<file path="src/rtl/serial_subtractor_ctrl.sv">
// serial_subtractor_ctrl: bit-serial WIDTH-bit unsigned subtractor (a - b), LSB first,
// one bit per clock through a single 1-bit cell built from two half-subtractor stages.
// Ports: clk, rst (async active-high); start/a/b request side (start honoured only when
//        ready=1); ready/busy/done status; diff/borrow/zero registered results that hold
//        until the next completed operation. All outputs come straight from registers.
module serial_subtractor_ctrl #(
  parameter int WIDTH = 8
) (
  input  logic             clk,
  input  logic             rst,
  input  logic             start,
  input  logic [WIDTH-1:0] a,
  input  logic [WIDTH-1:0] b,
  output logic             ready,
  output logic             busy,
  output logic             done,
  output logic [WIDTH-1:0] diff,
  output logic             borrow,
  output logic             zero
);

  localparam int CW = $clog2(WIDTH + 1);

  typedef enum logic [1:0] {
    IDLE = 2'd0,
    RUN  = 2'd1,
    DONE = 2'd2
  } state_t;

  state_t state, state_nxt;

  logic [WIDTH-1:0] a_sr, b_sr, r_sr;
  logic             borrow_ff;
  logic [CW-1:0]    cnt;

  // 1-bit subtract cell: two cascaded half-subtractors plus the borrow OR.
  logic d1, b1, dbit, b2, bout;
  logic [WIDTH-1:0] r_nxt;
  logic             last_bit;

  always_comb begin
    d1   = a_sr[0] ^ b_sr[0];
    b1   = ~a_sr[0] & b_sr[0];
    dbit = d1 ^ borrow_ff;
    b2   = ~d1 & borrow_ff;
    bout = b1 | b2;
    // Result bits enter at the MSB; after WIDTH shifts bit 0 has reached position 0.
    // Written as shifts so WIDTH=1 needs no zero-width slice.
    r_nxt    = (r_sr >> 1) | (WIDTH'(dbit) << (WIDTH - 1));
    last_bit = (cnt == CW'(WIDTH - 1));
  end

  // FSM state register
  always_ff @(posedge clk or posedge rst) begin
    if (rst) begin
      state <= IDLE;
    end else begin
      state <= state_nxt;
    end
  end

  // FSM next-state and status outputs (status decoded from state only)
  always_comb begin
    state_nxt = state;
    ready     = 1'b0;
    busy      = 1'b0;
    done      = 1'b0;
    case (state)
      IDLE: begin
        ready = 1'b1;
        if (start) state_nxt = RUN;
      end
      RUN: begin
        busy = 1'b1;
        if (last_bit) state_nxt = DONE;
      end
      DONE: begin
        done      = 1'b1;
        state_nxt = IDLE;
      end
      default: state_nxt = IDLE;
    endcase
  end

  // Datapath: operand shifting, borrow flop, bit counter, result publish.
  always_ff @(posedge clk or posedge rst) begin
    if (rst) begin
      a_sr      <= '0;
      b_sr      <= '0;
      r_sr      <= '0;
      borrow_ff <= 1'b0;
      cnt       <= '0;
      diff      <= '0;
      borrow    <= 1'b0;
      zero      <= 1'b0;
    end else begin
      case (state)
        IDLE: begin
          if (start) begin
            a_sr      <= a;
            b_sr      <= b;
            borrow_ff <= 1'b0;
            cnt       <= '0;
          end
        end
        RUN: begin
          a_sr      <= a_sr >> 1;
          b_sr      <= b_sr >> 1;
          r_sr      <= r_nxt;
          borrow_ff <= bout;
          cnt       <= cnt + CW'(1);
          // Publish on the final bit edge so results are stable throughout DONE.
          if (last_bit) begin
            diff   <= r_nxt;
            borrow <= bout;
            zero   <= (r_nxt == '0);
          end
        end
        default: ;
      endcase
    end
  end

endmodule

</file>
<file path="config.mk">
export PLATFORM = asap7
export DESIGN_NAME = serial_subtractor_ctrl
export DESIGN_NICKNAME = d
export VERILOG_FILES = /design/src/rtl/serial_subtractor_ctrl.sv
export SDC_FILE = /design/constraint.sdc
export NUM_CORES = 1
export LEC_CHECK = 0
export BUFFER_PORTS_ARGS = -buffer_cell BUFx4_ASAP7_75t_R
export CAP_MARGIN = 10
export CORE_MARGIN = 0.5
export CORE_UTILIZATION = 35
export CORNER = TC
export CTS_CLUSTER_DIAMETER = 10
export DETAILED_ROUTE_END_ITERATION = 8
export PLACE_DENSITY = 0.66
export SETUP_SLACK_MARGIN = 2.0
export SLEW_MARGIN = 10
export SYNTH_ARGS = -nofsm -noshare
export SYNTH_HDL_FRONTEND = slang
export SYNTH_SLANG_ARGS = --single-unit
</file>
<file path="constraint.sdc">
# times in ps, capacitances in fF
create_clock -name clk -period 320 [get_ports clk]
set_clock_uncertainty 15 [all_clocks]
set_input_delay 16 -clock clk [delete_from_list [all_inputs] [get_ports clk]]
set_output_delay 16 -clock clk [all_outputs]
set_load 1 [all_outputs]
</file>
<file path="asap7_excerpts/config.mk">
# Excerpt of asap7/config.mk
# The design's config.mk overrides what is set with ?=.
export DONT_USE_CELLS          = *x1p*_ASAP7* *xp*_ASAP7*
export DONT_USE_CELLS          += SDF* ICG*
export MIN_ROUTING_LAYER       ?= M2
export MIN_CLK_ROUTING_LAYER   ?= M4
export MAX_ROUTING_LAYER       ?= M7
</file>
<file path="asap7_excerpts/tech.lef">
# Excerpt of asap7/lef/asap7_tech_1x_201209.lef
LAYER M1
  TYPE ROUTING ;
  DIRECTION VERTICAL ;
  PITCH 0.036 ;
  WIDTH 0.018 ;
END M1
LAYER M2
  TYPE ROUTING ;
  DIRECTION HORIZONTAL ;
  WIDTH 0.018 ;
  PITCH 0.045 0.036 ;
END M2
LAYER M3
  TYPE ROUTING ;
  DIRECTION VERTICAL ;
  PITCH 0.036 ;
  WIDTH 0.018 ;
END M3
LAYER M4
  TYPE ROUTING ;
  DIRECTION HORIZONTAL ;
  PITCH 0.048 ;
  WIDTH 0.024 ;
END M4
LAYER M5
  TYPE ROUTING ;
  DIRECTION VERTICAL ;
  PITCH 0.048 ;
  WIDTH 0.024 ;
END M5
LAYER M6
  TYPE ROUTING ;
  DIRECTION HORIZONTAL ;
  PITCH 0.064 ;
  WIDTH 0.032 ;
END M6
LAYER M7
  TYPE ROUTING ;
  DIRECTION VERTICAL ;
  PITCH 0.064 ;
  WIDTH 0.032 ;
  TYPE ROUTING ;
  DIRECTION VERTICAL ;
END M7
# Excerpt of asap7/lef/asap7sc7p5t_28_R_1x_220121a.lef
SITE asap7sc7p5t
  CLASS CORE ;
  SIZE 0.054 BY 0.270 ;
END asap7sc7p5t
</file>
<file path="asap7_excerpts/setRC.tcl">
# Excerpt of asap7/setRC.tcl
# kohm/um and fF/um, for estimates until the routed wires are extracted.
set_layer_rc -layer M2 -resistance 4.62311E-02 -capacitance 1.84542E-01
set_layer_rc -layer M3 -resistance 3.63251E-02 -capacitance 1.53955E-01
set_layer_rc -layer M4 -resistance 2.03083E-02 -capacitance 1.89434E-01
set_layer_rc -layer M5 -resistance 1.93005E-02 -capacitance 1.71593E-01
set_layer_rc -layer M6 -resistance 1.18619E-02 -capacitance 1.76146E-01
set_layer_rc -layer M7 -resistance 1.25311E-02 -capacitance 1.47030E-01
set_wire_rc -signal -resistance 3.23151E-02 -capacitance 1.73323E-01
set_wire_rc -clock -resistance 5.13971E-02 -capacitance 1.44549E-01
</file>
<file path="asap7_excerpts/cells.lib">
/* Parts of the Liberty data used for synthesis and timing (excerpt, values as in the source). It
   holds, for a selection of cell families, the type with the most instances after synthesis of run
   1. Some cells of the worst setup path after synthesis of run 1 are included. Some of that path's
   arcs have their delay table, in full. The other tables are samples, cut to their first index
   points. All files have the units and conditions of the first. Everything else is left out. */
/* asap7/lib/NLDM/asap7sc7p5t_AO_RVT_TT_nldm_211120.lib.gz */
library (asap7sc7p5t_AO_RVT_TT_nldm_211120) {
  delay_model : table_lookup;
  capacitive_load_unit (1,ff);
  leakage_power_unit : "1pW";
  time_unit : "1ps";
  voltage_unit : "1V";
  nom_temperature : 25;
  nom_voltage : 0.7;
  operating_conditions (PVT_0P7V_25C) {
    process : 1;
    temperature : 25;
    voltage : 0.7;
  }
  lu_table_template (delay_template_7x7_x1) {
    variable_1 : input_net_transition;
    variable_2 : total_output_net_capacitance;
  }
  cell (AO21x1_ASAP7_75t_R) {
    area : 0.08748;
    pin (Y) {
      direction : output;
      function : "(A1 * A2) + (B)";
      timing () {
        related_pin : "A1";
        timing_sense : positive_unate;
        timing_type : combinational;
        cell_rise (delay_template_7x7_x1) {
          index_1 ("5, 10, 20, 40, 80, 160, 320");
          index_2 ("0.72, 1.44, 2.88, 5.76, 11.52, 23.04, 46.08");
          values ( \
            "16.8285, 20.1315, 26.1334, 37.6339, 60.389, 105.778, 196.485", \
            "17.9467, 21.2481, 27.2445, 38.7606, 61.5235, 106.916, 197.625", \
            "20.0007, 23.3056, 29.3142, 40.8346, 63.5969, 109.003, 199.711", \
            "23.2077, 26.5691, 32.6803, 44.2963, 67.0603, 112.454, 203.159", \
            "27.6701, 31.1322, 37.3384, 48.9916, 71.9463, 117.421, 208.067", \
            "33.8529, 37.4959, 43.7867, 55.4541, 78.312, 123.786, 214.718", \
            "41.1991, 45.2158, 51.8244, 63.7068, 86.6787, 131.555, 222.424" \
          );
        }
      }
    }
    pin (A1) {
      direction : input;
      capacitance : 0.556025;
    }
    pin (A2) {
      direction : input;
      capacitance : 0.57002;
    }
    pin (B) {
      direction : input;
      capacitance : 0.570737;
    }
  }
  cell (AOI21x1_ASAP7_75t_R) {
    area : 0.11664;
    leakage_power () {
      value : 126.959;
    }
    pin (Y) {
      direction : output;
      function : "(!A1 * !B) + (!A2 * !B)";
    }
    pin (A1) {
      direction : input;
      capacitance : 1.11252;
    }
    pin (A2) {
      direction : input;
      capacitance : 0.963289;
    }
    pin (B) {
      direction : input;
      capacitance : 1.13437;
    }
  }
}
/* asap7/lib/NLDM/asap7sc7p5t_INVBUF_RVT_TT_nldm_220122.lib.gz */
library (asap7sc7p5t_INVBUF_RVT_TT_nldm_211120) {
  cell (INVx1_ASAP7_75t_R) {
    area : 0.04374;
    leakage_power () {
      value : 51.1588;
    }
    pin (Y) {
      direction : output;
      function : "!A";
    }
    pin (A) {
      direction : input;
      capacitance : 0.619928;
    }
  }
}
/* asap7/lib/NLDM/asap7sc7p5t_OA_RVT_TT_nldm_211120.lib.gz */
library (asap7sc7p5t_OA_RVT_TT_nldm_211120) {
  cell (OA211x2_ASAP7_75t_R) {
    area : 0.11664;
    leakage_power () {
      value : 158.446;
    }
    pin (Y) {
      direction : output;
      function : "(A1 * B * C) + (A2 * B * C)";
    }
    pin (A1) {
      direction : input;
      capacitance : 0.488092;
    }
    pin (A2) {
      direction : input;
      capacitance : 0.516908;
    }
    pin (B) {
      direction : input;
      capacitance : 0.393812;
    }
    pin (C) {
      direction : input;
      capacitance : 0.404454;
    }
  }
}
/* asap7/lib/NLDM/asap7sc7p5t_SEQ_RVT_TT_nldm_220123.lib */
library (asap7sc7p5t_SEQ_RVT_TT_nldm_220123) {
  power_lut_template (passive_power_template_7x1) {
    variable_1 : input_transition_time;
  }
  cell (DFFASRHQNx1_ASAP7_75t_R) {
    area : 0.37908;
    leakage_power () {
      value : 288.555;
    }
    pin (QN) {
      direction : output;
      function : "IQN";
    }
    pin (CLK) {
      direction : input;
      capacitance : 0.462899;
      internal_power () {
        when : "(!D * !RESETN * !SETN * !QN)";
        rise_power (passive_power_template_7x1) {
          index_1 ("5, 10");
          values ( \
            "0.267014, 0.264108" \
          );
        }
      }
    }
    pin (D) {
      direction : input;
      capacitance : 0.561679;
    }
    pin (RESETN) {
      direction : input;
      capacitance : 0.73979;
    }
    pin (SETN) {
      direction : input;
      capacitance : 1.07945;
    }
    ff (IQN,IQNN) {
      clear : "!SETN";
      clocked_on : "CLK";
      next_state : "!D";
      preset : "!RESETN";
    }
  }
}
/* asap7/lib/NLDM/asap7sc7p5t_SIMPLE_RVT_TT_nldm_211120.lib.gz */
library (asap7sc7p5t_SIMPLE_RVT_TT_nldm_211120) {
  lu_table_template (delay_template_7x7_x1) {
    variable_1 : input_net_transition;
    variable_2 : total_output_net_capacitance;
  }
  cell (FAx1_ASAP7_75t_R) {
    area : 0.20412;
    pin (CON) {
      direction : output;
      function : "(!A * !B) + (!A * !CI) + (!B * !CI)";
    }
    pin (SN) {
      direction : output;
      function : "(A * B * !CI) + (A * !B * CI) + (!A * B * CI) + (!A * !B * !CI)";
      timing () {
        related_pin : "B";
        timing_sense : non_unate;
        timing_type : combinational;
        cell_fall (delay_template_7x7_x1) {
          index_1 ("5, 10, 20, 40, 80, 160, 320");
          index_2 ("0.72, 1.44, 2.88, 5.76, 11.52, 23.04, 46.08");
          values ( \
            "36.9205, 50.6579, 77.52, 131.066, 237.31, 449.432, 874.429", \
            "38.1933, 51.9429, 78.9884, 132.571, 238.872, 450.841, 876.014", \
            "41.1513, 55.1038, 82.0591, 135.794, 242.384, 454.345, 879.263", \
            "47.3629, 61.1132, 88.0844, 141.621, 248.016, 460.581, 885.519", \
            "58.2256, 73.4846, 101.631, 154.981, 261.204, 473.669, 898.669", \
            "73.1688, 91.3901, 123.849, 180.847, 286.859, 498.827, 925.256", \
            "93.7996, 116.304, 155.698, 223.472, 338.522, 551.384, 973.823" \
          );
        }
      }
    }
    pin (A) {
      direction : input;
      capacitance : 1.82696;
    }
    pin (B) {
      direction : input;
      capacitance : 1.99671;
    }
    pin (CI) {
      direction : input;
      capacitance : 1.49446;
    }
  }
  cell (OR3x1_ASAP7_75t_R) {
    area : 0.08748;
    leakage_power () {
      value : 98.7865;
    }
    pin (Y) {
      direction : output;
      function : "(A) + (B) + (C)";
    }
    pin (A) {
      direction : input;
      capacitance : 0.591509;
    }
    pin (B) {
      direction : input;
      capacitance : 0.553062;
    }
    pin (C) {
      direction : input;
      capacitance : 0.553348;
    }
  }
}
</file>
# Word level (Yosys, flattened, before mapping)
# Index checks and enable logic that the tools add are counted.
word_totals:
  output_inout_bits: 13
  ram_bits: 0
  word_cells: 43
  latchBits: 0
  inputBits: 19
  mem_count: 0
  mem_bits_ro: 0
  ff_bits: 41
op_classes:
  n_lt_le_gt_ge: 0
  n_addsub: 1
  shifts: 0
  n_bitwise: 8
  reduce_logical: 6
  div_mod_pow: 0
  n_mul: 0
  muxes: 14
  eq_ne: 5
op_table:
  columns: ["cell", "n"]
  rows:
  - ["case mux 8 bit (2 select lines)", 2]
  - ["2-to-1 mux 8 bit", 2]
  - ["logical NOT 8 bit", 1]
  - ["bitwise OR 7 x 8 -> 8 bit", 1]
  - ["case mux 4 bit (2 select lines)", 1]
  - ["AND reduction 2 bit", 3]
  - ["adder 4 x 1 -> 4 bit, second input constant", 1]
  - ["equality test 4 x 3 -> 1 bit, second input constant", 1]
  - ["2-to-1 mux 1 bit", 4]
  - ["2-to-1 mux 2 bit", 2]
  - ["2-to-1 mux 4 bit", 1]
  - ["inequality test 2 bit, second input constant", 2]
  - ["case mux 2 bit (2 select lines)", 1]
  - ["AND 1 bit", 2]
  - ["equality test 2 x 1 -> 1 bit, second input constant", 1]
  - ["equality test 2 bit, second input constant", 1]
  - ["logical NOT 2 bit", 1]
  - ["NOT 1 bit", 2]
  - ["case mux 1 bit (2 select lines)", 1]
  - ["nonzero test 2 bit", 1]
  - ["XOR 1 bit", 2]
  - ["bitwise OR 1 bit", 1]

# Logic depth before layout (Yosys ltp)
# Gate-level depths: netlist of run 1.
logic_depth:
  depth_word: 5
  mapped_depth: 6
  ltp_nobuf: 6

# Least setup slack after synthesis of run 1
# No wires, ideal clock.
synth_timing:
  path_type: "register to register"
  start: "register b_sr[0]"
  end: "register zero"
  path_stages_with_launch: 7
  arrival_time_ps: 224.2
  path_slack_ps: 62.0
  t_required_ps: 286.2
  n_path_buf: 0
  setup_time_ps: 18.8
  synth_period_minus_slack_ps: 258.0
  path_cell_list: "DFFASRHQNx1 INVx1 FAx1 INVx1 AND4x1 AO21x1 OA21x2"
synth_between:
  elab_chain_len: 4
synth_lines:
  columns: ["item", "line", "rtl"]
  rows:
  - ["from (decl)", "32", "logic [WIDTH-1:0] a_sr, b_sr, r_sr;"]
  - ["from (signal assigned)", "108", "b_sr <= b_sr >> 1;"]
  - ["XOR 1 bit", "42", "d1 = a_sr[0] ^ b_sr[0];"]
  - ["XOR 1 bit", "44", "dbit = d1 ^ borrow_ff;"]
  - ["named net dbit", "37", "logic d1, b1, dbit, b2, bout;"]
  - ["bitwise OR 7 x 8 -> 8 bit", "49", "r_nxt = (r_sr >> 1) | (WIDTH'(dbit) << (WIDTH - 1));"]
  - ["logical NOT 8 bit", "116", "zero <= (r_nxt == '0);"]
  - ["to (signal assigned)", "116", null]
  - ["to (decl)", "19", "output logic zero"]
# The timed path passes the listed nets, and every way through them passes these cells.
# A chain may end at the register's enable or synchronous reset.

# Final worst setup path of run 1
layout_timing:
  start: "register state[0]"
  end: "output busy"
layout_between:
  elab_chain_len: 2
layout_lines:
  columns: ["item", "line", "rtl"]
  rows:
  - ["from (decl)", "30", "state_t state, state_nxt;"]
  - ["from (signal assigned)", "58", "state <= state_nxt;"]
  - ["equality test 2 x 1 -> 1 bit", "68", "case (state)"]
  - ["2-to-1 mux 1 bit", "68", null]
  - ["to (decl)", "15", "output logic busy,"]
# Every way passes these cells.

# Use of the excerpt's cells after synthesis of run 1
synth_cell_usage:
  columns: ["cell", "n", "area_um2"]
  rows:
  - ["DFFASRHQNx1", 40, 15.163]
  - ["INVx1", 34, 1.487]
  - ["AOI21x1", 29, 3.383]
  - ["OR3x1", 16, 1.400]
  - ["OA211x2", 14, 1.633]
  - ["AO21x1", 2, 0.175]
  - ["FAx1", 1, 0.204]
  - ["other types (22)", 52, 5.030]
  - ["all cells", 188, 28.475]

# Cell delays on the worst setup path before layout of run 1
# No wires, ideal clock.
synth_launch:
  path_type: "register to register"
  launch_clock_arrival_ps: 0.0
synth_arcs:
  columns: ["cell", "arc", "edge_in_out", "input_slew_ps", "fanout", "load_cap_fF", "arc_delay_ps", "t_out_ps"]
  rows:
  - ["DFFASRHQNx1", "CLK -> QN", "rise -> fall", 0.0, 2, 1.73, 58.3, 58.3]
  - ["INVx1", "A -> Y", "fall -> rise", 29.9, 1, 2.00, 20.5, 78.8]
  - ["FAx1", "B -> SN", "rise -> fall", 24.8, 3, 1.68, 61.1, 139.8]
  - ["INVx1", "A -> Y", "fall -> rise", 45.2, 1, 0.55, 15.1, 155.0]
  - ["AND4x1", "C -> Y", "rise -> rise", 16.9, 1, 0.56, 30.5, 185.4]
  - ["AO21x1", "A1 -> Y", "rise -> rise", 13.9, 1, 0.57, 18.1, 203.5]
  - ["OA21x2", "B -> Y", "rise -> rise", 9.8, 1, 0.56, 20.7, 224.2]
synth_capture:
  arrival_time_ps: 224.2
  t_required_ps: 286.2
  path_slack_ps: 62.0

==> results by group, run 1 <==
Status
  • Status: completed

Clock tree
  • Post-CTS sizing: 0
  • Longest Clk Path Bufs: 2
  • Total CTS buffers: 5
  • CTS Sinks: 40
  • Root Driver: BUFx2
  • Worst-path clk slew: 39 ps
  • CTS tree: done
  • H-Tree Depth: 2
  • Worst skew pair latency: 54 ps

Synth
  • Synth area leader: DFFASRHQNx1
  • Yosys warning count: 1
  • Sequential fraction of the synthesis area: 0.533
  • Top cells by area, synth: DFFASRHQNx1 (53%), AOI21x1 (12%), OA211x2 (5.7%)
  • Post-synth top flop: DFFASRHQNx1
  • Async S/R FF share, synth: 1.00
  • Most numerous cell in the Yosys netlist: DFFASRHQNx1
  • Netlist cell types: 29
  • Leading cell types by count after synthesis: DFFASRHQNx1 (40), INVx1 (34), AOI21x1 (29)
  • Synthesized area: 28.5 um^2
  • Synth top area share: 0.533
  • Yosys reg bits: 40
  • Avg Inst Size Synth: 0.151 um^2
  • Cells after synthesis: 188

STA
  • FMAX: 3.41 GHz
  • Setup violations, final: 0
  • Final Slew Violations: 0
  • Worst Max-Slew Pin Slew: 120 ps
  • RSZ-0062 raised after global routing: false
  • Final worst path period need: 293 ps
  • Final setup margin: 27.1 ps
  • Crit share post-route: 0.915
  • Worst relative slew slack: 0.625
  • Worst hold slack: 3.70 ps
  • Final hold vios: 0
  • Setup TNS: 0 ps

Pwr
  • Leakage power: 24.3 nW
  • Pwr Density: 22400 nW/um^2
  • Max VDD drop: 0.00486 V

Global routing
  • First-pass GRT wire length: 831 um
  • Largest net degree at the start of global routing: 41
  • Total grt overflow: 0
  • Vias in the first global route: 1913
  • Overall global routing resource usage: 0.0644

Drt
  • Detail Route M3 WL: 250 um
  • Wl on M2: 188 um
  • Detailed Route Iter0 Violations: 29
  • M4 wire length: 35 um
  • Per-cell routed wire length: 1.37 um
  • DRT antenna net count: 0
  • Vias per cell: 5.64
  • Final WL: 481 um
  • Residual DRC: 0
  • DR vias: 1986
  • First-pass detailed-route iteration total: 3

Layout
  • Ratio of cells with drive above 1 in the final layout: 0.364
  • Number of fill cells: 408
  • Area grow syn2layout: 32.1%
  • Multi-input logic area: 10.7 um^2
  • Sequential cell area: 15.2 um^2
  • Antenna Cells: 0
  • NumNets Final: 305
  • Final Core Density: 0.471
  • Final Cell Area: 37.6 um^2

Worst setup path
  • Max incr delay on CP: 79 ps
  • Reg2reg end: zero$_DFFE_PP0P_
  • Reg2reg start: b_sr[0]$_DFFE_PP0P_
  • Crit-path cells: INVx4 > NAND2x2 > INVx4 > BUFx4
  • CP Data Arrival Time: 262 ps
  • Crit path capture type: output pin
  • Worst path bufs/invs: 3
  • CP Data Required Time: 289 ps
  • Crit-path most repeated cell: INVx4
  • Setup crit end: busy
  • CP Max Fanout: 16
  • Delay-heaviest family, CP: buffers and inverters
  • Critical Path Source Type: register
  • Crit path from: state[0]$_DFFE_PP0P_
  • Slowest CP cell: DFFASRHQNx1
  • Worst path depth: 4
  • Critical path type: register to output pin
  • Cells on worst reg2reg path: 6
  • Reg2Reg Setup Slack: 46 ps

Die
  • Starting Density: 0.357
  • Ports: 32
  • Die H: 10.0 um
  • DIE WIDTH: 10.0 um
  • Die ar.: 100 um^2
  • Core Footprint: 79.9 um^2
  • Site Rows: 33

Place
  • Place WS: 49.8 ps
  • I/O Buffers: 31
  • DP Area: 35.1 um^2
  • GPL Wtd Cong: 0.500
  • Post-DP HPWL: 320 um

Hold path
  • Hold Path Class: primary input to asynchronous set/reset pin

Flow run
  • MaxCap Viol Count: 0
-- placed cells by master, fill, tap and decap left out, types with 2 or more instances in the layout --
master and count:
AND3x1 7, OA211x2 14, INVx1 34, BUFx4 31, BUFx10 2, DFFASRHQNx1 40, NAND2x1 2, OA21x2 5
TIEHIx1 40, AOI21x1 29, AND2x2 11, AO32x1 2, AO21x1 2, BUFx3 7, BUFx2 27, AND4x1 2
OR4x1 2, INVx4 2, OR3x1 16
-- how the worst min path moves through the flow --
stage          start                  end
2_1_floorplan  start   cnt[2]$_DFFE_PP0P_
3_3_place_gp   start   cnt[2]$_DFFE_PP0P_
3_5_place_dp   start   cnt[2]$_DFFE_PP0P_
4_1_cts         b[5]  b_sr[5]$_DFFE_PP0P_
5_1_grt         a[4]  a_sr[4]$_DFFE_PP0P_
6_report         rst  diff[6]$_DFFE_PP0P_
-- timing repair --
action | CTS | global route
hold buffers | 22 | 0
setup buffers | 0 | 0
hold endpoints to repair | 57 | 0
-- power breakdown --
part           leakage [nW]  internal, W  switching [W]
sequential             7.10     0.000253      0.0000590
clock                  1.19    0.0000524      0.0000486
combinational          16.0     0.000229       0.000200
-- flip-flops by register name, summed over array words and instances (netlist names) --
register and count:
r_sr 7, borrow_ff 1, b_sr 8, borrow 1
zero 1, state 2, a_sr 8, cnt 4
diff 8
-- tightest hold or removal path: cells and delay by family --
kind,cells,cell delay (ps)
buffers and inverters,4,98
-- stage by stage --
| step | cells | total power [W] |
|---|---|---|
| 6_report | 352 | 0.000842 |
| 5_1_grt | 352 | 0.000875 |
| 4_1_cts | 352 | 0.000846 |
| 3_5_place_dp | 322 | 0.000741 |
| 3_3_place_gp | 322 | 0.000737 |
| 2_1_floorplan | 227 | 0.000667 |
-- per-layer routing --
layer | vias up | GRT usage | share of wire
M1 | 777 | - | -
M2 | 1117 | 0.145 | 0.39
M3 | 79 | 0.135 | 0.52
M4 | 13 | 0.0192 | 0.073
M5 | 0 | 0.0149 | 0.015
M6 | 0 | 0 | 0
M7 | - | 0 | 0
-- kinds of logic (layout without fill, tap and decap cells) --
kind of cell	count (synthesis)	in the layout	share of synthesized area
other	1	40	0.00154
xor gates and xnor gates	1	1	0.00563
adders and majority gates	1	1	0.00717
AOI/OAI and AO/OA	56	56	0.227
DFF	40	40	0.533
and+or+nand+nor	43	43	0.136
buffers and inverters	46	105	0.0896
-- cell type report --
class                   instances  area share
tie cells                      40      0.0465
multi-input cells             101       0.285
clock buffers                   8      0.0252
inverters                      37      0.0458
repair buffers                 60       0.143
well taps                      66      0.0512
flip-flops and latches         40       0.403
Power figures use the tool's default switching activity.
==> run 2, diff against run 1 <==
Settings changed: BUFFER_PORTS_ARGS -buffer_cell BUFx4_ASAP7_75t_R to -buffer_cell BUFx2_ASAP7_75t_R, CORE_MARGIN 0.5 to unset.
==> results by group, run 2 (same netlist as run 1, synthesis figures left out) <==
Clock tree
  • CTS tree: done
  • H-Tree Depth: 2 (unchanged)
  • Worst skew pair latency: 54 ps (about the same)
  • Total CTS buffers: 5 (unchanged)
  • Worst-path clk slew: 38 ps (about the same)
  • Root Driver: BUFx2
  • CTS Sinks: 40 (unchanged)
  • Longest Clk Path Bufs: 2 (unchanged)

Worst setup path
  • Delay-heaviest family, CP: flip-flops
  • Max incr delay on CP: 79 ps (about the same)
  • CP Data Arrival Time: 256 ps (-6 ps)
  • Crit-path most repeated cell: INVx4
  • Critical Path Source Type: register
  • CP Max Fanout: 16 (unchanged)
  • Slowest CP cell: DFFASRHQNx1
  • Crit path capture type: output pin
  • Critical path type: register to output pin
  • CP Data Required Time: 289 ps (about the same)
  • Crit-path cells: INVx4 > NAND2x2 > INVx4 > BUFx2
  • Worst path bufs/invs: 3 (unchanged)

Die
  • Core Footprint: 79.9 um^2 (unchanged)
  • Starting Density: 0.357 (unchanged)
  • Die ar.: 121 um^2 (+21%)
  • Ports: 32 (unchanged)
  • Site Rows: 33 (unchanged)
  • DIE WIDTH: 11.0 um (+10%)
  • Die H: 11.0 um (+10%)

Layout
  • Top flop regs: a_sr: 8 flops, b_sr: 8 flops, diff: 8 flops
  • Final Cell Area: 37.6 um^2 (about the same)
  • Antenna Cells: 0 (unchanged)
  • Ratio of cells with drive above 1 in the final layout: 0.397 (+0.0337)
  • Number of fill cells: 407 (-0.25%)
  • Area grow syn2layout: 32.1% (about the same)
  • Most frequent cells in the layout: BUFx2 (76), DFFASRHQNx1 (40), TIEHIx1 (40)
  • Commonest non-fill, non-tap cell in the layout: BUFx2
  • NumNets Final: 321 (+5.2%)

STA
  • Final hold vios: 0 (unchanged)
  • Worst Max-Slew Pin Slew: 126 ps (+6.38 ps)
  • Setup violations, final: 0 (unchanged)
  • Worst relative slew slack: 0.605 (-0.0199)
  • Setup TNS: 0 ps (unchanged)
  • FMAX: 3.49 GHz (+2.2%)
  • Final worst path period need: 287 ps (-6.21 ps)
  • Crit share post-route: 0.896 (-0.0194)
  • RSZ-0062 raised after global routing: false
  • Final Slew Violations: 0 (unchanged)

Pwr
  • Switching portion of total power: 0.383 (+0.0178)
  • Leakage power: 23.3 nW (-4.1%)
  • Sw Pwr: 0.000310 W (+0.94%)
  • Cell-internal power: 0.000500 W (-6.5%)
  • Gate power share: 0.513 (+0.004)
  • Pwr Density: 21500 nW/um^2 (-3.8%)
  • Max VDD drop: 0.00501 V (+3.0%)
  • Seq pwr share: 0.385 (+0.014)
  • Clk pwr share: 0.102 (-0.018)

Drt
  • Per-cell routed wire length: 1.40 um (+2.2%)
  • First-pass detailed-route iteration total: 3 (unchanged)
  • DR vias: 2070 (+4.2%)
  • Residual DRC: 0 (unchanged)
  • Final WL: 514 um (+6.9%)
  • Vias per cell: 5.63 (-0.30%)
  • Detailed Route Iter0 Violations: 49 (+69%)
  • DRT antenna net count: 0 (unchanged)

Flow run
  • MaxCap Viol Count: 0 (unchanged)

Global routing
  • First-pass GRT wire length: 890 um (+7.1%)
  • Largest net degree at the start of global routing: 41 (unchanged)
  • M3 GRT Util: 0.114 (-0.0203)
  • GR Util M4: 0.0230 (+0.00377)
  • M2 Usage GRT: 0.119 (-0.0266)
  • Overall global routing resource usage: 0.0549 (-0.00951)
  • Busiest grt layer: M2
  • Total grt overflow: 0 (unchanged)
  • Vias in the first global route: 2022 (+5.7%)

Place
  • GPL Wtd Cong: 0.508 (+1.5%)
  • I/O Buffers: 31 (unchanged)
  • DP Area: 34.1 um^2 (-2.8%)
  • Post-DP HPWL: 337 um (+5.2%)

Hold path
  • Hold Path Class: primary input to register

Status
  • Status: completed
==> run 2: changes by cell type in the layout (fill, tap and decap cells not counted), sizes merged <==
cell,delta
BUF,+15
INV,+1
==> run 2: power by group through the flow <==
stage | registers, W | logic [W] | clock network (W)
floorplan | 0.000311 | 0.000356 | 0
global placement | 0.000317 | 0.000401 | 0
detailed placement | 0.000318 | 0.000405 | 0
finish | 0.000312 | 0.000416 | 0.0000827
CTS | 0.000313 | 0.000418 | 0.0000835
global route | 0.000318 | 0.000440 | 0.0000874
==> run 2: per-stage QoR <==
stage / power (W) / hold slack [ps] / setup slack, ps / instances / utilization
after floorplan: 0.000667 / -2.82 / 62.0 / 227 / -
after global placement: 0.000718 / 21.9 / 55.4 / 321 / 0.426
after detailed placement: 0.000723 / 22.3 / 51.0 / 321 / 0.426
after CTS: 0.000814 / 5.27 / 32.8 / 368 / 0.471
after global routing: 0.000845 / 6.76 / 20.7 / 368 / 0.471
final: 0.000811 / 7.33 / 33.3 / 368 / 0.471
==> run 2: path summary, 6_finish.rpt <==
path                       cells after the start  slack (ps)             endpoint                 start
setup / recovery                               4          33                 busy  state[0]$_DFFE_PP0P_
setup reg to reg                               6          45     zero$_DFFE_PP0P_   b_sr[0]$_DFFE_PP0P_
hold reg to reg                                1          40  b_sr[2]$_DFFE_PP0P_   b_sr[2]$_DFFE_PP0P_
min in group asynchronous                      5          12  diff[4]$_DFFE_PP0P_                   rst
max in group asynchronous                      5         237  b_sr[7]$_DFFE_PP0P_                   rst
hold / removal                                 5           7   cnt[2]$_DFFE_PP0P_                 start
==> run 2: repair_timing <==
item	4_1_cts	5_1_grt
endpoints found under the setup margin	0	0
hold buffers	39	0
setup buffers	0	0
hold endpoints to repair	59	0
resized for setup	0	0
==> run 2: layout make-up <==
type / count / area (um^2) / share of cell area
timing repair buffer: 76 / 5.63 / 0.150
inverter: 37 / 1.72 / 0.0457
tap: 66 / 1.92 / 0.0512
sequential: 40 / 15.2 / 0.403
clock buffer: 7 / 0.642 / 0.0171
multi-input combinational: 101 / 10.7 / 0.285
clock inverter: 1 / 0.0729 / 0.00194
tie: 40 / 1.75 / 0.0465
==> run 2: worst register-to-register path: cells and delay by family (launching register included) <==
family	cells	stage delay (ps)
adders and majority gates	1	65
DFF	1	71
and+or+nand+nor	1	31
buffers and inverters	2	39
AOI/OAI and AO/OA	2	39
==> run 2: layer usage <==
layer,vias up,wire [um]
M1,809,-
M2,1142,198
M3,102,260
M4,17,45
M5,0,9
M6,0,0
M7,-,0
==> run 3, diff against run 2 <==
Settings changed: ABC_AREA set to 1.
==> results by group, run 3 <==
Status
  • Status: completed

Synth
  • Post-synth top flop: DFFASRHQNx1
  • Yosys reg bits: 40 (unchanged)
  • Netlist cell types: 24 (-17%)
  • Avg Inst Size Synth: 0.150 um^2 (-1.1%)
  • Synth area leader: DFFASRHQNx1
  • Most numerous cell in the Yosys netlist: DFFASRHQNx1
  • Synth top area share: 0.484 (-0.0483)
  • Cells after synthesis: 209 (+11%)
  • Async S/R FF share, synth: 1.00 (unchanged)
  • Leading cell types by count after synthesis: DFFASRHQNx1 (40), NOR2x1 (35), OAI21x1 (28)
  • Top cells by area, synth: DFFASRHQNx1 (48%), OAI21x1 (10%), NOR2x1 (9.8%)
  • Synthesized area: 31.3 um^2 (+10%)
  • Yosys warning count: 1 (unchanged)
  • Sequential fraction of the synthesis area: 0.484 (-0.0483)

Layout
  • Commonest non-fill, non-tap cell in the layout: BUFx2
  • Final Core Density: 0.475 (+0.00384)
  • NumNets Final: 351 (+9.3%)
  • Area grow syn2layout: 30.8%
  • Final non-filler cell total: 400 (+8.7%)
  • Antenna Cells: 0 (unchanged)
  • Ratio of cells with drive above 1 in the final layout: 0.352 (-0.0449)
  • Top flop regs: a_sr: 8 flops, b_sr: 8 flops, diff: 8 flops
  • Most frequent cells in the layout: BUFx2 (88), DFFASRHQNx1 (40), TIEHIx1 (40)

Global routing
  • Vias in the first global route: 2066 (+2.2%)
  • Total grt overflow: 0 (unchanged)
  • Largest net degree at the start of global routing: 41 (unchanged)
  • First-pass GRT wire length: 899 um (+1.0%)
  • Overall global routing resource usage: 0.0517 (-0.00317)

Clock tree
  • Worst skew pair latency: 55 ps (about the same)
  • Hold-fix buffers, CTS: 52 (+33%)
  • CTS tree: done
  • Setup Buffers After CTS: 0 (unchanged)
  • Post-CTS sizing: 0 (unchanged)
  • H-Tree Depth: 2 (unchanged)
  • Longest Clk Path Bufs: 2 (unchanged)
  • Root Driver: BUFx2
  • Total CTS buffers: 5 (unchanged)
  • CTS Sinks: 40 (unchanged)
  • Worst-path clk slew: 38 ps (about the same)

Hold path
  • HP Start: b[5]
  • Hold Crit Endpoint: b_sr[5]$_DFFE_PP0P_
  • Hold Path Class: primary input to register
  • Hold Path Cell Cnt: 6 (+1)

Worst setup path
  • Reg2Reg Setup Slack: 45 ps (about the same)
  • Cells on worst reg2reg path: 5 (-1)
  • CP Data Required Time: 289 ps (about the same)
  • Critical path type: register to output pin
  • Reg2reg start: state[1]$_DFFE_PP0P_
  • CP Max Fanout: 11 (-5)
  • CP Data Arrival Time: 249 ps (-7 ps)
  • Crit path capture type: output pin
  • Critical Path Source Type: register
  • Reg2reg end: b_sr[3]$_DFFE_PP0P_

Die
  • Die ar.: 131 um^2 (+8.1%)
  • Site Rows: 34 (+3.0%)
  • Die H: 11.5 um (+4.0%)
  • DIE WIDTH: 11.5 um (+4.0%)
  • Core Footprint: 86.3 um^2 (+8.0%)
  • Ports: 32 (unchanged)
  • Starting Density: 0.363 (+0.00656)

Pwr
  • Gate power share: 0.507 (-0.006)
  • Sw Pwr: 0.000329 W (+6.1%)
  • Clk pwr share: 0.111 (+0.009)
  • Pwr Density: 18400 nW/um^2 (-14%)
  • Cell-internal power: 0.000426 W (-15%)
  • Switching portion of total power: 0.436 (+0.0530)
  • Design Power: 0.000755 W (-6.9%)
  • Max VDD drop: 0.00470 V (-6.0%)
  • Leakage power: 26.6 nW (+14%)
  • Seq pwr share: 0.382 (-0.003)

Drt
  • Detailed Route Iter0 Violations: 76 (+55%)
  • DRT antenna net count: 0 (unchanged)
  • DR vias: 2089 (+0.92%)
  • Residual DRC: 0 (unchanged)
  • Final WL: 512 um (-0.39%)
  • Per-cell routed wire length: 1.28 um (-8.4%)
  • Vias per cell: 5.22 (-7.2%)
  • First-pass detailed-route iteration total: 3 (unchanged)

Place
  • I/O Buffers: 31 (unchanged)
  • Post-DP HPWL: 332 um (-1.3%)
  • GPL Wtd Cong: 0.499 (-1.6%)
  • Inst Count DP: 340 (+5.9%)

STA
  • Final Slew Violations: 0 (unchanged)
  • Setup TNS: 0 ps (unchanged)
  • RSZ-0062 raised after global routing: false
  • Worst Max-Slew Pin Slew: 133 ps (+6.51 ps)
  • Setup violations, final: 0 (unchanged)
  • Final hold vios: 0 (unchanged)
  • Crit share post-route: 0.873 (-0.0225)
  • Worst relative slew slack: 0.585 (-0.0204)
  • FMAX: 3.58 GHz (+2.6%)
  • Final worst path period need: 280 ps (-7.19 ps)

Flow run
  • MaxCap Viol Count: 0 (unchanged)
-- run 3: changes by cell type after synthesis, moves of 4 or more --
cell	change
NAND2x1	+19
AOI21x1	-13
OAI21x1	+27
AND3x1	-6
NOR2x1	+34
OA21x2	-5
BUFx6f	+4
AO21x1	+7
OR3x1	-16
AND2x2	+4
OA211x2	-14
INVx1	-14
-- run 3: per-layer routing --
layer / wire [um] / share of wire / global-route usage
M2: 196 / 0.38 / 0.105
M3: 263 / 0.51 / 0.108
M4: 30 / 0.059 / 0.0195
M5: 22 / 0.043 / 0.0199
M6: 0 / 0 / 0
M7: 0 / 0 / 0
-- run 3: power groups by stage --
stage	combinational, W	sequential, W	clock, W
after detailed placement	0.000365	0.000294	0
final	0.000383	0.000288	0.0000838
after global routing	0.000409	0.000293	0.0000890
after floorplan	0.000334	0.000287	0
after global placement	0.000361	0.000293	0
after CTS	0.000388	0.000289	0.0000853
-- run 3: cell type report --
type                    count  area, um^2
fillers                   474        45.3
flip-flops and latches     40        15.2
multi-input cells         134        13.7
repair buffers             87        6.52
well taps                  68        1.98
tie cells                  40        1.75
inverters                  23        1.09
clock buffers               6       0.569
clock inverters             2       0.160
-- run 3: how the worst max path moves through the flow --
stage / from / to / slack, ps / cells past startpoint
6_report: state[1]$_DFFE_PP0P_ / busy / 40 / 3
5_1_grt: state[1]$_DFFE_PP0P_ / busy / 27 / 3
4_1_cts: state[1]$_DFFE_PP0P_ / busy / 38 / 3
3_5_place_dp: state[1]$_DFFE_PP0P_ / diff[7]$_DFFE_PP0P_ / 62 / 4
3_3_place_gp: borrow_ff$_DFFE_PP0P_ / zero$_DFFE_PP0P_ / 63 / 7
2_1_floorplan: borrow_ff$_DFFE_PP0P_ / zero$_DFFE_PP0P_ / 81 / 7
-- run 3: logic make-up (layout without fill, tap and decap cells) --
| logic type | count (synthesis) | count (layout) | synth area share |
|---|---|---|---|
| and+or+nand+nor | 75 | 75 | 0.220 |
| AOI/OAI and AO/OA | 57 | 57 | 0.207 |
| DFF | 40 | 40 | 0.484 |
| buffers and inverters | 34 | 118 | 0.0764 |
| adders and majority gates | 1 | 1 | 0.00652 |
| other | 1 | 40 | 0.00140 |
| xor gates and xnor gates | 1 | 1 | 0.00512 |
-- run 3: stage by stage --
| step | setup WS (ps) | cell area (um^2) | hold slack, ps |
|---|---|---|---|
| finish | 40.5 | 41.0 | 10.1 |
| detailed placement | 61.5 | 36.4 | 24.7 |
| global placement | 62.6 | 36.4 | 24.4 |
| CTS | 38.0 | 41.0 | 7.14 |
| floorplan | 81.0 | 33.0 | 7.74 |
| global route | 27.3 | 41.0 | 7.74 |
-- run 3: worst max-delay path: stages (launching register included) --
cell and delay, ps:
DFFASRHQNx1 105, NAND2x2 38, INVx3 24, BUFx2 27
